File: src/rtl/text_frame_renderer_if.sv
// rtl/text_frame_renderer_if.sv - pixel beat stream between the text renderer and the framebuffer writer
interface text_frame_renderer_if #(
  parameter int DATA_W = 32,
  parameter int Y_W    = 9,
  parameter int COL_W  = 7
);
  logic              pix_valid;
  logic              pix_ready;
  logic [DATA_W-1:0] pix_data;
  logic [Y_W-1:0]    pix_y;
  logic [COL_W-1:0]  pix_col;

  modport master (output pix_valid, pix_data, pix_y, pix_col, input pix_ready);
  modport slave  (input pix_valid, pix_data, pix_y, pix_col, output pix_ready);
endinterface

File: src/rtl/text_frame_renderer.sv
// rtl/text_frame_renderer.sv - raster text-grid renderer: text RAM + font ROM -> glyph-row pixel beats
// Optional macro CURSOR_UNDERLINE_EN: cursor drawn as an underline on the last two glyph rows instead of a block.
module text_frame_renderer #(
  parameter int CONSOLE_LINES        = 24,
  parameter int CONSOLE_COLUMNS      = 80,
  parameter int COLOR_NUMBERS_BITS   = 4,
  parameter int HEIGHT_PER_CHARACTER = 20,
  parameter int WIDTH_PER_CHARACTER  = 8,
  parameter int BLINK_FRAMES         = 30,
  localparam int CB     = COLOR_NUMBERS_BITS,
  localparam int H      = HEIGHT_PER_CHARACTER,
  localparam int W      = WIDTH_PER_CHARACTER,
  localparam int TA_W   = $clog2(CONSOLE_LINES * CONSOLE_COLUMNS),
  localparam int GROW_W = $clog2(H),
  localparam int FA_W   = 8 + GROW_W,
  localparam int Y_W    = $clog2(CONSOLE_LINES * H),
  localparam int COL_W  = $clog2(CONSOLE_COLUMNS)
) (
  input  logic                 clk,
  input  logic                 rst,
  input  logic                 start,
  output logic                 busy,
  output logic                 done,
  output logic [TA_W-1:0]      text_addr,
  input  logic [8+2*CB-1:0]    text_data,
  output logic [FA_W-1:0]      font_addr,
  input  logic [W-1:0]         font_data,
  input  logic [7:0]           cursor_line,
  input  logic [7:0]           cursor_col,
  input  logic [1:0]           cursor_mode,
  text_frame_renderer_if.master pix
);

  localparam int LINE_W = (CONSOLE_LINES > 1) ? $clog2(CONSOLE_LINES) : 1;
  localparam int FC_W   = (BLINK_FRAMES > 1) ? $clog2(BLINK_FRAMES) : 1;
  localparam logic [TA_W-1:0] LINE_STEP = TA_W'(CONSOLE_COLUMNS);

  typedef enum logic [2:0] {
    IDLE, CELL_REQ, CELL_WAIT, GLYPH_REQ, GLYPH_WAIT, EMIT, FIN
  } state_t;

  state_t state, state_nx;

  logic [COL_W-1:0]  col;
  logic [GROW_W-1:0] grow;
  logic [LINE_W-1:0] line;
  logic [Y_W-1:0]    y;
  logic [TA_W-1:0]   line_base;

  logic [7:0]        cur_line, cur_col;
  logic [1:0]        cur_mode;
  logic [7:0]        chr;
  logic [CB-1:0]     fg, bg;
  logic [W*CB-1:0]   pix_buf, pix_next;
  logic [FC_W-1:0]   frame_cnt;
  logic              blink_phase;
  logic              pix_valid_c;

  logic last_col, last_grow, last_beat;
  logic cursor_in_range, cursor_here, cursor_shown, overlay;
  logic [CB-1:0] fg_eff, bg_eff;
  logic force_fg;

  assign last_col  = 32'(col) == CONSOLE_COLUMNS - 1;
  assign last_grow = 32'(grow) == H - 1;
  assign last_beat = last_col && (32'(y) == CONSOLE_LINES * H - 1);

  // line_base tracks line*COLUMNS so no multiplier sits on the address path
  assign text_addr = line_base + TA_W'(col);
  assign font_addr = {chr, grow};

  assign pix.pix_valid = pix_valid_c;
  assign pix.pix_data  = pix_buf;
  assign pix.pix_y     = y;
  assign pix.pix_col   = col;

  assign cursor_in_range = (32'(cur_line) < CONSOLE_LINES) && (32'(cur_col) < CONSOLE_COLUMNS);
  assign cursor_here     = (32'(line) == 32'(cur_line)) && (32'(col) == 32'(cur_col));
  assign cursor_shown    = (cur_mode == 2'd2) || ((cur_mode == 2'd0) && blink_phase);
  assign overlay         = cursor_in_range && cursor_here && cursor_shown;

  always_comb begin
    fg_eff   = fg;
    bg_eff   = bg;
    force_fg = 1'b0;
`ifdef CURSOR_UNDERLINE_EN
    force_fg = overlay && (32'(grow) >= H - 2);
`else
    if (overlay) begin
      fg_eff = bg;
      bg_eff = fg;
    end
`endif
    pix_next = '0;
    for (int i = 0; i < W; i++) begin
      pix_next[i*CB +: CB] = (force_fg || font_data[W-1-i]) ? fg_eff : bg_eff;
    end
  end

  always_ff @(posedge clk) begin
    if (rst) begin
      state <= IDLE;
    end else begin
      state <= state_nx;
    end
  end

  always_comb begin
    state_nx    = state;
    busy        = 1'b0;
    done        = 1'b0;
    pix_valid_c = 1'b0;
    case (state)
      IDLE: begin
        if (start) state_nx = CELL_REQ;
      end
      CELL_REQ: begin
        busy     = 1'b1;
        state_nx = CELL_WAIT;
      end
      CELL_WAIT: begin
        busy     = 1'b1;
        state_nx = GLYPH_REQ;
      end
      GLYPH_REQ: begin
        busy     = 1'b1;
        state_nx = GLYPH_WAIT;
      end
      GLYPH_WAIT: begin
        busy     = 1'b1;
        state_nx = EMIT;
      end
      EMIT: begin
        busy        = 1'b1;
        pix_valid_c = 1'b1;
        if (pix.pix_ready) state_nx = last_beat ? FIN : CELL_REQ;
      end
      FIN: begin
        done     = 1'b1;
        state_nx = IDLE;
      end
      default: state_nx = IDLE;
    endcase
  end

  always_ff @(posedge clk) begin
    if (rst) begin
      col         <= '0;
      grow        <= '0;
      line        <= '0;
      y           <= '0;
      line_base   <= '0;
      cur_line    <= '0;
      cur_col     <= '0;
      cur_mode    <= '0;
      chr         <= '0;
      fg          <= '0;
      bg          <= '0;
      pix_buf     <= '0;
      frame_cnt   <= '0;
      blink_phase <= 1'b1;
    end else begin
      case (state)
        IDLE: begin
          if (start) begin
            cur_line  <= cursor_line;
            cur_col   <= cursor_col;
            cur_mode  <= cursor_mode;
            col       <= '0;
            grow      <= '0;
            line      <= '0;
            y         <= '0;
            line_base <= '0;
          end
        end
        CELL_WAIT: begin
          chr <= text_data[7:0];
          fg  <= text_data[8 +: CB];
          bg  <= text_data[8+CB +: CB];
        end
        GLYPH_WAIT: pix_buf <= pix_next;
        EMIT: begin
          // counters freeze on the final beat so they never step into unused codes
          if (pix.pix_ready && !last_beat) begin
            if (last_col) begin
              col <= '0;
              y   <= y + 1'b1;
              if (last_grow) begin
                grow      <= '0;
                line      <= line + 1'b1;
                line_base <= line_base + LINE_STEP;
              end else begin
                grow <= grow + 1'b1;
              end
            end else begin
              col <= col + 1'b1;
            end
          end
        end
        FIN: begin
          if (32'(frame_cnt) == BLINK_FRAMES - 1) begin
            frame_cnt   <= '0;
            blink_phase <= ~blink_phase;
          end else begin
            frame_cnt <= frame_cnt + 1'b1;
          end
        end
        default: ;
      endcase
    end
  end

endmodule

File: src/flat_wrapper.sv
// flat-port wrapper written by rule: the top's interface ports become plain ports
module text_frame_renderer_flat 
#(
  parameter int CONSOLE_LINES        = 24,
  parameter int CONSOLE_COLUMNS      = 80,
  parameter int COLOR_NUMBERS_BITS   = 4,
  parameter int HEIGHT_PER_CHARACTER = 20,
  parameter int WIDTH_PER_CHARACTER  = 8,
  parameter int BLINK_FRAMES         = 30,
  localparam int CB     = COLOR_NUMBERS_BITS,
  localparam int H      = HEIGHT_PER_CHARACTER,
  localparam int W      = WIDTH_PER_CHARACTER,
  localparam int TA_W   = $clog2(CONSOLE_LINES * CONSOLE_COLUMNS),
  localparam int GROW_W = $clog2(H),
  localparam int FA_W   = 8 + GROW_W,
  localparam int Y_W    = $clog2(CONSOLE_LINES * H),
  localparam int COL_W  = $clog2(CONSOLE_COLUMNS)
)
  (clk, rst, start, busy, done, text_addr, text_data, font_addr, font_data, cursor_line, cursor_col, cursor_mode, pix_pix_valid, pix_pix_data, pix_pix_y, pix_pix_col, pix_pix_ready);
  text_frame_renderer_if pix_i ();
  input  logic clk;
  input  logic rst;
  input  logic start;
  output logic busy;
  output logic done;
  output logic [TA_W-1:0] text_addr;
  input  logic [8+2*CB-1:0] text_data;
  output logic [FA_W-1:0] font_addr;
  input  logic [W-1:0] font_data;
  input  logic [7:0] cursor_line;
  input  logic [7:0] cursor_col;
  input  logic [1:0] cursor_mode;
  output wire logic [$bits(pix_i.pix_valid)-1:0] pix_pix_valid;
  output wire logic [$bits(pix_i.pix_data)-1:0] pix_pix_data;
  output wire logic [$bits(pix_i.pix_y)-1:0] pix_pix_y;
  output wire logic [$bits(pix_i.pix_col)-1:0] pix_pix_col;
  input wire logic [$bits(pix_i.pix_ready)-1:0] pix_pix_ready;
  assign pix_pix_valid = pix_i.pix_valid;
  assign pix_pix_data = pix_i.pix_data;
  assign pix_pix_y = pix_i.pix_y;
  assign pix_pix_col = pix_i.pix_col;
  assign pix_i.pix_ready = pix_pix_ready;
  text_frame_renderer #(.CONSOLE_LINES(CONSOLE_LINES), .CONSOLE_COLUMNS(CONSOLE_COLUMNS), .COLOR_NUMBERS_BITS(COLOR_NUMBERS_BITS), .HEIGHT_PER_CHARACTER(HEIGHT_PER_CHARACTER), .WIDTH_PER_CHARACTER(WIDTH_PER_CHARACTER), .BLINK_FRAMES(BLINK_FRAMES)) u_core (.clk(clk), .rst(rst), .start(start), .busy(busy), .done(done), .text_addr(text_addr), .text_data(text_data), .font_addr(font_addr), .font_data(font_data), .cursor_line(cursor_line), .cursor_col(cursor_col), .cursor_mode(cursor_mode), .pix(pix_i));
endmodule
File: config.mk
export PLATFORM = ihp-sg13g2
export DESIGN_NAME = text_frame_renderer_flat
export DESIGN_NICKNAME = d
export VERILOG_FILES = /design/src/rtl/text_frame_renderer_if.sv /design/src/rtl/text_frame_renderer.sv /design/src/flat_wrapper.sv
export SDC_FILE = /design/constraint.sdc
export NUM_CORES = 1
export LEC_CHECK = 0
export ABC_AREA = 1
export BUFFER_PORTS_ARGS = -buffer_cell sg13g2_buf_1
export CAP_MARGIN = 20
export CORE_AREA = 25 25 194 197
export DETAILED_ROUTE_END_ITERATION = 8
export DIE_AREA = 0 0 219 222
export SLEW_MARGIN = 20
export SYNTH_ARGS = -nofsm -noshare
export SYNTH_HDL_FRONTEND = slang
export SYNTH_SLANG_ARGS = --single-unit
File: constraint.sdc
create_clock -name clk -period 1.8 [get_ports clk]
set_clock_uncertainty 0.1 [all_clocks]
set_input_delay 0.36 -clock clk [delete_from_list [all_inputs] [get_ports clk]]
set_output_delay 0.36 -clock clk [all_outputs]
set_load 0.05 [all_outputs]
==> results.yml, run 1 <==
setup_path:
  crit_type: "reg2out"
  end_kind: "primary output"
  path_cells: "nand2b_1 -> a21oi_2 -> nand2_2 -> nand2_2 -> nor2_2 -> nand3_1 -> xnor2_1 -> buf_8"
  crit_buf_inv: 1
  r2r_cells: 14
  reg2reg_setup_slack_ps: 110
  critPathRequiredTime_ps: 1340
  cp_top_family: "simple AND/OR/NAND/NOR gates"
  reg2reg_from: "u_core.pix.pix_col[4]"
  cp.depth: 8
  r2r-end: "u_core.pix.pix_data[28]"
  cp.arrival_ps: 1290
  crit_fanout: 4
  crit_path_start_kind: "register"
  cpMaxStageDelayCell: "dfrbpq_2"
  cp_common_cell: "nand2_2"
  max_stage_delay_ps: 200
floorplan:
  fp.dieH_um: 222
  tap-cell-count: 0
  fp.coreArea_um2: 28700
  die-area_um2: 48600
  row_count: 45
  die_w_um: 219
  start_util: 0.390
  io_pins: 121
min_path:
  min_path_cells: 3
  whs_endpoint: "u_core.cur_col[0]"
  worstHoldStart: "cursor_col[0]"
  hp-class: "in2reg"
sta:
  finalHoldViolations: 0
  finalMaxSlewViolations: 0
  rsz0062_at_grt: "yes"
  finalSetupTns_ps: 0
  finalWorstSetupSlack_ps: 50.4
  worstMarginPinSlew_ps: 410
  fin_crit_ps: 1750
  fin_hold_ws_ps: 114
  fmax_ghz: 0.572
  fin_crit_sh: 0.972
  relSlewSlack: 0.836
  setup_viol: 0
  drv_fanout: 1
synth:
  synth.distinct_cells: 26
  syn_area_per_cell_um2: 13.6
  seq_area_frac_synth: 0.473
  synth_area_um2: 11200
  synth_warnings: 1
  ys.flop_type: "dfrbpq_1"
  yosys.area_share.simple: 0.291
  synth_top_area_frac: 0.473
  synth_comb_area_leader: "simple AND/OR/NAND/NOR gates"
  synthTopCellsByArea: "dfrbpq_1 (47%), a21oi_1 (7.9%), nand3_1 (7.2%)"
  yosys.area_share.xor_xnor: 0.0260
  synth_most_common_cell: "inv_1"
  synth_common_cells: "inv_1 (117), dfrbpq_1 (108), nand2_1 (99), a21oi_1 (98), nand3_1 (89)"
  synthCells: 822
  synth-seq-cells: 108
  synth.area.mux_share: 0
  synth_top_area_cell: "dfrbpq_1"
  synth_compound_area_frac: 0.120
clock_network:
  cts.htree.levels: 4
  numCtsBuffers: 17
  clkSinkCount: 108
  cts_tree: "built"
  clock_latency_ps: 300
  cts_max_path_buffers: 2
  cts_root_buf: "buf_8"
  hold_buffers: 0
  clk_pin_slew_worst_paths_ps: 30
global_route:
  grt_pass1_wl_mm: 37.6
  grt_pass1_vias: 5827
  gr-usage-all-layers: 0.0681
  grt_antenna_before_repair: 0
  grt_max_degree: 17
  grt-ovfl-total: 0
layout:
  syn_to_final_growth_pct: 24.6
  finalNetCount: 1146
  fin_util: 0.486
  drive_above_1_share: 0.0653
  layoutNonFillerInstCount: 1102
  final_cell_area_um2: 13900
  diodes: 0
  fillers: 1764
drt:
  wire_per_inst_um: 22.0
  drc: 0
  metal3_length_mm: 11.0
  viasPerCell: 5.23
  wirelength_mm: 24.3
  drt-initial-drc-count: 339
  route.metal4.wl_um: 656
  antenna_left: 0
  drt-pass1-iter-count: 4
  vias: 5766
  wl_metal2_mm: 12.6
flow_run:
  max_cap_viol_count: 0
power_and_ir_drop:
  cellInternalPower_mw: 5.64
  p_comb_frac: 0.238
  netSwitchingFraction: 0.269
  clkPwrFrac: 0.262
  p_per_area_nw_per_um2: 554
  max-vdd-ir-drop_uv: 14500
  p_total_mw: 7.72
  p_sw_mw: 2.08
  p_leak_nw: 969
  sequentialPowerShare: 0.500
run_status:
  outcome: "finished, violations left"
  violations: "fanout limit"
placed_design:
  placed_area_um2: 13100
  place_inst: 1073
  io_buffer_count: 120
  gp_congestion: 0.542
  dp_hpwl_mm: 19.7
  pre_cts_ws_ps: 178
## worst min-delay path: cells and delay by family
kind	cells	cell delay, ps
AOI/OAI and AO/OA	1	40
buffers and inverters	2	80
## logic make-up (layout without fill, tap and decap cells)
kind of cell | count (synthesis) | in the layout
simple gates | 383 | 383
other cells | 1 | 108
xor+xnor | 20 | 20
buf+inv | 164 | 337
compound gates | 146 | 146
flops | 108 | 108
## registers in the layout (all words and copies together), names as in the netlist, 3 cells and up
register	count
u_core.pix.pix_data	32
u_core.bg	4
u_core.frame_cnt	5
u_core.line	5
u_core.cur_col	8
u_core.pix.pix_col	7
u_core.cur_line	8
u_core.fg	4
u_core.line_base	7
u_core.chr	8
u_core.pix.pix_y	9
u_core.state	3
u_core.grow	5
## placed cells by master, fill, tap and decap left out
master and count:
buf_1 181, inv_1 119, tiehi 108, dfrbpq_1 102, a21oi_1 97, nand2_1 94
nand3_1 89, nor2b_1 77, nor2_1 64, o21ai_1 45, nor3_1 25, buf_16 16
xor2_1 11, xnor2_1 9, buf_2 9, nor2_2 8, nand2_2 7, inv_2 6
nand2b_1 6, nor2b_2 6, dfrbpq_2 6, buf_8 5, nor3_2 4, a21oi_2 3
a22oi_1 1, nor4_1 1, nand2b_2 1, nand3b_1 1, buf_4 1
## metal layers
layer,vias up,part of all wire,global-route usage
Metal1,3151,-,-
Metal2,2502,0.52,0.169
Metal4,0,0.027,0.000184
Metal3,113,0.45,0.110
Metal5,-,0,0
## cell type report
cell class | instances | area [um2] | share of cell area
Multi-Input combinational cell | 549 | 4910 | 0.352
Clock buffer | 17 | 749 | 0.0538
Sequential cell | 108 | 5300 | 0.380
Tie cell | 108 | 784 | 0.0562
Inverter | 121 | 670 | 0.0480
Timing Repair Buffer | 195 | 1500 | 0.108
Clock inverter | 4 | 21.8 | 0.00156
## what timing repair did
| item | in CTS | in global routing |
|---|---|---|
| gates cloned | 0 | 0 |
| endpoints found under the hold margin | 0 | 0 |
| resized for setup | 9 | 7 |
| setup buffers | 5 | 3 |
| setup endpoints to repair | 3 | 17 |
| pin swaps | 3 | 3 |
## how the worst max path moves through the flow
stage / start / to / slack, ps
floorplan: u_core.pix.pix_col[4] / text_addr[10] / 20
global placement: u_core.pix.pix_col[5] / u_core.pix.pix_data[28] / 180
detailed placement: u_core.pix.pix_col[4] / text_addr[10] / 180
CTS: u_core.line_base[5] / text_addr[10] / 2
global route: u_core.pix.pix_col[5] / text_addr[10] / -60
finish: u_core.pix.pix_col[5] / text_addr[10] / 50
## power groups by stage
stage          logic, mW  registers, mW  clock network, mW
2_1_floorplan       1.08           4.12                  0
5_1_grt             2.04           3.89               2.17
4_1_cts             1.84           3.86               2.08
3_5_place_dp        1.82           3.89                  0
6_report            1.84           3.86               2.03
3_3_place_gp        1.81           3.88                  0
No activity file was read; power rests on OpenSTA's default activity.
==> run 2, diff against run 1 <==
- CELL_PAD_IN_SITES_DETAIL_PLACEMENT: unset -> 0
- CELL_PAD_IN_SITES_GLOBAL_PLACEMENT: unset -> 1
- CORE_AREA: 25 25 194 197 -> 25 25 188 191
- DIE_AREA: 0 0 219 222 -> 0 0 213 216
- PLACE_DENSITY_LB_ADDON: unset -> 0.1
==> run 2 against run 1 <==
The run still ends with fanout limit unresolved. Register-to-register slack improved by 50 ps. Setup slack better by 2.7 ps. Total power about the same. Critical path type unchanged.
==> results.yml, run 2 (synthesized netlist as in run 1, its figures left out) <==
clock_network:
  numCtsBuffers: 17
  cts_max_path_buffers: 2
  clkSinkCount: 108
  cts.htree.levels: 4
  clock_latency_ps: 300
  clk_pin_slew_worst_paths_ps: 30
  cts_root_buf: "buf_8"
  cts_tree: "built"
global_route:
  grt_pass1_vias: 5894
  grt_pass1_wl_mm: 37.5
  grt_antenna_before_repair: 0
  gr-usage-all-layers: 0.0707
  grt_max_degree: 17
  grt-ovfl-total: 0
sta:
  fin_crit_ps: 1750
  setup_viol: 0
  drv_fanout: 1
  rsz0062_at_grt: "yes"
  finalMaxSlewViolations: 0
  fmax_ghz: 0.572
  fin_crit_sh: 0.970
  finalHoldViolations: 0
  relSlewSlack: 0.850
  finalSetupTns_ps: 0
  worstMarginPinSlew_ps: 375
  finalWorstSetupSlack_ps: 53.1
setup_path:
  critPathRequiredTime_ps: 1340
  reg2reg_setup_slack_ps: 160
  cp.depth: 8
  crit_type: "reg2out"
  r2r_cells: 12
  end_kind: "primary output"
  reg2reg_from: "u_core.pix.pix_col[2]"
  cp.arrival_ps: 1290
  cpMaxStageDelayCell: "dfrbpq_2"
  path_cells: "nand2b_1 -> a21oi_2 -> nand2_1 -> nand2_2 -> nor2_2 -> nand3_1 -> xnor2_1 -> buf_8"
  r2r-end: "u_core.pix.pix_data[31]"
  crit_fanout: 7
  cp_top_family: "simple AND/OR/NAND/NOR gates"
  max_stage_delay_ps: 230
  crit_path_start_kind: "register"
  crit_buf_inv: 1
min_path:
  whs_endpoint: "u_core.cur_mode[1]"
  hp-class: "in2reg"
  worstHoldStart: "cursor_mode[1]"
  min_path_cells: 3
floorplan:
  row_count: 43
  die_w_um: 213
  start_util: 0.424
  die-area_um2: 46000
  fp.dieH_um: 216
  io_pins: 121
  tap-cell-count: 0
  fp.coreArea_um2: 26400
layout:
  fin_util: 0.526
  finalNetCount: 1138
  syn_to_final_growth_pct: 23.9
  diodes: 0
  drive_above_1_share: 0.0622
  mostFrequentLayoutCells: "buf_1 (172), inv_1 (120), tiehi (108)"
  fillers: 1615
  layout_commonest_cell: "buf_1"
  largest_reg_flops: 32
  layoutNonFillerInstCount: 1094
drt:
  wirelength_mm: 24.4
  antenna_left: 0
  drc: 0
  drt-pass1-iter-count: 4
  drt-initial-drc-count: 233
  viasPerCell: 5.19
  vias: 5675
  wire_per_inst_um: 22.3
power_and_ir_drop:
  clkPwrFrac: 0.264
  netSwitchingFraction: 0.271
  p_sw_mw: 2.09
  p_comb_frac: 0.235
  max-vdd-ir-drop_uv: 9720
  p_leak_nw: 826
  p_per_area_nw_per_um2: 557
  cellInternalPower_mw: 5.63
  sequentialPowerShare: 0.502
run_status:
  violations: "fanout limit"
  outcome: "finished, violations left"
placed_design:
  io_buffer_count: 120
  gp_congestion: 0.516
  dp_hpwl_mm: 19.7
  pre_cts_ws_ps: 80.8
  place_inst: 1072
flow_run:
  max_cap_viol_count: 0
==> run 2: metal layers <==
layer   wire length [um]  global-route usage  part of all wire  up-vias
Metal5                 5                   0           0.00021        -
Metal4               415                   0             0.017        2
Metal3             10500               0.112              0.43       64
Metal2             13500               0.177              0.55     2473
Metal1                 -                   -                 -     3136
==> run 2: area by class of cell <==
class	count	area (um2)	area share
Clock buffer	17	749	0.0541
Clock inverter	4	21.8	0.00157
Sequential cell	108	5300	0.382
Timing Repair Buffer	187	1440	0.104
Inverter	121	668	0.0482
Tie cell	108	784	0.0565
Multi-Input combinational cell	549	4900	0.354
==> run 2: through the flow <==
step	hold WS (ps)	area (um2)	power (mW)
final	114	13900	7.72
after global routing	93.1	13900	8.09
after CTS	91.3	13800	7.78
after detailed placement	178	13000	5.71
after global placement	175	13000	5.70
after floorplan	164	12000	5.20
==> run 2: power groups by stage <==
stage	combinational, mW	sequential [mW]	clock, mW
6_report	1.81	3.87	2.04
5_1_grt	2.02	3.91	2.16
4_1_cts	1.82	3.88	2.08
3_5_place_dp	1.80	3.91	0
3_3_place_gp	1.80	3.90	0
2_1_floorplan	1.08	4.12	0
==> run 2: worst min-delay path, cell delays in order <==
cell and delay, ps:
buf_1 50, inv_1 30, a21oi_1 50
==> run 2: repair_timing <==
action                                  CTS  global route
pin swaps                                 0             2
endpoints found under the setup margin    3            12
setup buffers                             0             1
gates resized for setup                   8            10
hold buffers                              0             0
==> run 2: worst max path at each step <==
stage	endpoint	from	slack, ps
after detailed placement	u_core.line[0]	start	80
after global routing	text_addr[10]	u_core.pix.pix_col[5]	-70
after global placement	u_core.line[0]	start	130
after CTS	text_addr[10]	u_core.pix.pix_col[5]	9
final	text_addr[10]	u_core.pix.pix_col[5]	50
after floorplan	text_addr[10]	u_core.pix.pix_col[4]	20
==> run 3, diff against run 2 <==
- CORE_AREA: 25 25 188 191 -> 18 18 201 204
- DIE_AREA: 0 0 213 216 -> 0 0 219 222
==> run 3 against run 2 <==
The run still ends with fanout limit unresolved. Combinational power about the same. Core utilization down 11 points. Maximum frequency is 1.9% higher. Flip-flop and latch count stayed put. Global-route usage decreased by 0.23 points. Critical path type unchanged. Clock power barely moved. Via count decreased by 1.4%.
==> results.yml, run 3 (synthesized netlist as in run 1, its figures left out) <==
power_and_ir_drop:
  p_per_area_nw_per_um2: 558
  p_sw_mw: 2.12
  sequentialPowerShare: 0.499
  netSwitchingFraction: 0.273
  max-vdd-ir-drop_uv: 18600
  p_comb_frac: 0.234
  p_leak_nw: 1240
  cellInternalPower_mw: 5.63
  clkPwrFrac: 0.266
  p_total_mw: 7.75
drt:
  wirelength_mm: 24.5
  viasPerCell: 5.09
  antenna_left: 0
  drc: 0
  wire_per_inst_um: 22.3
  drt-initial-drc-count: 232
  vias: 5597
  drt-pass1-iter-count: 4
layout:
  drive_above_1_share: 0.0636
  mostFrequentLayoutCells: "buf_1 (178), inv_1 (119), tiehi (108)"
  fin_util: 0.420
  finalNetCount: 1144
  diodes: 0
  layout_commonest_cell: "buf_1"
  layoutNonFillerInstCount: 1100
  largest_reg_flops: 32
  syn_to_final_growth_pct: 24.1
  fillers: 2185
sta:
  setup_viol: 0
  drv_fanout: 1
  fin_crit_sh: 0.953
  worstMarginPinSlew_ps: 455
  rsz0062_at_grt: "yes"
  relSlewSlack: 0.819
  finalHoldViolations: 0
  finalMaxSlewViolations: 0
  finalSetupTns_ps: 0
  fin_crit_ps: 1720
  fin_hold_ws_ps: 114
  fmax_ghz: 0.583
clock_network:
  clock_latency_ps: 300
  cts.htree.levels: 4
  clk_pin_slew_worst_paths_ps: 30
  cts_root_buf: "buf_8"
  hold_buffers: 0
  cts_tree: "built"
  clkSinkCount: 108
  cts_max_path_buffers: 2
  numCtsBuffers: 17
global_route:
  grt_antenna_before_repair: 0
  grt_pass1_vias: 5934
  grt_pass1_wl_mm: 38.0
  grt_max_degree: 17
  gr-usage-all-layers: 0.0684
  grt-ovfl-total: 0
setup_path:
  critPathRequiredTime_ps: 1340
  cp_common_cell: "nand2_1"
  end_kind: "primary output"
  path_cells: "nand2_1 -> inv_2 -> a21oi_2 -> nand2_1 -> nand2_2 -> nor2_2 -> nand3_1 -> xnor2_1 -> buf_8"
  r2r-end: "u_core.pix.pix_data[26]"
  cp_top_family: "simple AND/OR/NAND/NOR gates"
  crit_type: "reg2out"
  cp.arrival_ps: 1260
  reg2reg_from: "u_core.pix.pix_col[4]"
  crit_buf_inv: 2
  r2r_cells: 13
  crit_fanout: 4
  reg2reg_setup_slack_ps: 140
  cpMaxStageDelayCell: "dfrbpq_2"
  max_stage_delay_ps: 210
  crit_path_start_kind: "register"
floorplan:
  die_w_um: 219
  start_util: 0.338
  row_count: 48
  fp.coreArea_um2: 33100
  io_pins: 121
  tap-cell-count: 0
  die-area_um2: 48600
  fp.dieH_um: 222
min_path:
  min_path_cells: 3
  hp-class: "in2reg"
  worstHoldStart: "cursor_col[5]"
  whs_endpoint: "u_core.cur_col[5]"
run_status:
  outcome: "finished, violations left"
  violations: "fanout limit"
placed_design:
  io_buffer_count: 120
  gp_congestion: 0.522
  place_inst: 1071
  dp_hpwl_mm: 19.3
flow_run:
  max_cap_viol_count: 0
run 3: layout make-up:
cell class | count | area, um2 | share of cell area
clock buffers | 17 | 749 | 0.0540
inverters | 121 | 670 | 0.0482
repair buffers | 193 | 1460 | 0.105
clock inverters | 4 | 21.8 | 0.00157
flip-flops and latches | 108 | 5300 | 0.382
multi-input cells | 549 | 4910 | 0.353
tie cells | 108 | 784 | 0.0564
run 3: worst max path at each step:
stage               slack, ps                 endpoint             startpoint  cells past startpoint
detailed placement         70  u_core.pix.pix_data[29]  u_core.pix.pix_col[4]                     12
finish                     80            text_addr[10]    u_core.line_base[4]                      9
global route              -40            text_addr[10]    u_core.line_base[4]                      9
CTS                        20            text_addr[10]    u_core.line_base[4]                      9
floorplan                  20            text_addr[10]  u_core.pix.pix_col[4]                      9
global placement           60  u_core.pix.pix_data[29]  u_core.pix.pix_col[4]                     12
run 3: per-stage QoR:
| stage | setup WS, ps | instance area, um2 |
|---|---|---|
| final | 84.9 | 13900 |
| after CTS | 17.6 | 13800 |
| after detailed placement | 66.7 | 13000 |
| after global routing | -42.6 | 13900 |
| after floorplan | 20.3 | 12000 |
| after global placement | 63.1 | 13000 |
run 3: repair_timing:
item                                    in CTS  in global routing
pin swaps                                    1                  4
resized for setup                           10                 12
endpoints found under the setup margin       3                 28
setup buffers                                3                  5
run 3: per-layer routing:
metal	track usage	share of wire	routed length (um)	up-vias
Metal5	0	0	0	-
Metal4	0	0.0087	213	0
Metal3	0.126	0.51	12500	39
Metal2	0.150	0.48	11900	2416
Metal1	-	-	-	3142
run 3: power by group through the flow:
| stage | Sequential [mW] | Clock (mW) | Combinational [mW] |
|---|---|---|---|
| after floorplan | 4.12 | 0 | 1.08 |
| after global placement | 3.90 | 0 | 1.82 |
| after detailed placement | 3.91 | 0 | 1.81 |
| after CTS | 3.88 | 2.13 | 1.82 |
| after global routing | 3.90 | 2.21 | 2.03 |
| final | 3.87 | 2.06 | 1.82 |
run 3: worst register-to-register path, stage delays in order, from the launching register on:
cell      delay [ps]
dfrbpq_2         190
buf_2            100
inv_1             70
nand2_1           40
nand2_1           50
nor2_1            60
nand2_1           70
nor2_2            80
nand2_1          220
nand2_1          270
nand3_1          120
nand2_1           60
nor2b_1           50
nor2b_1           60
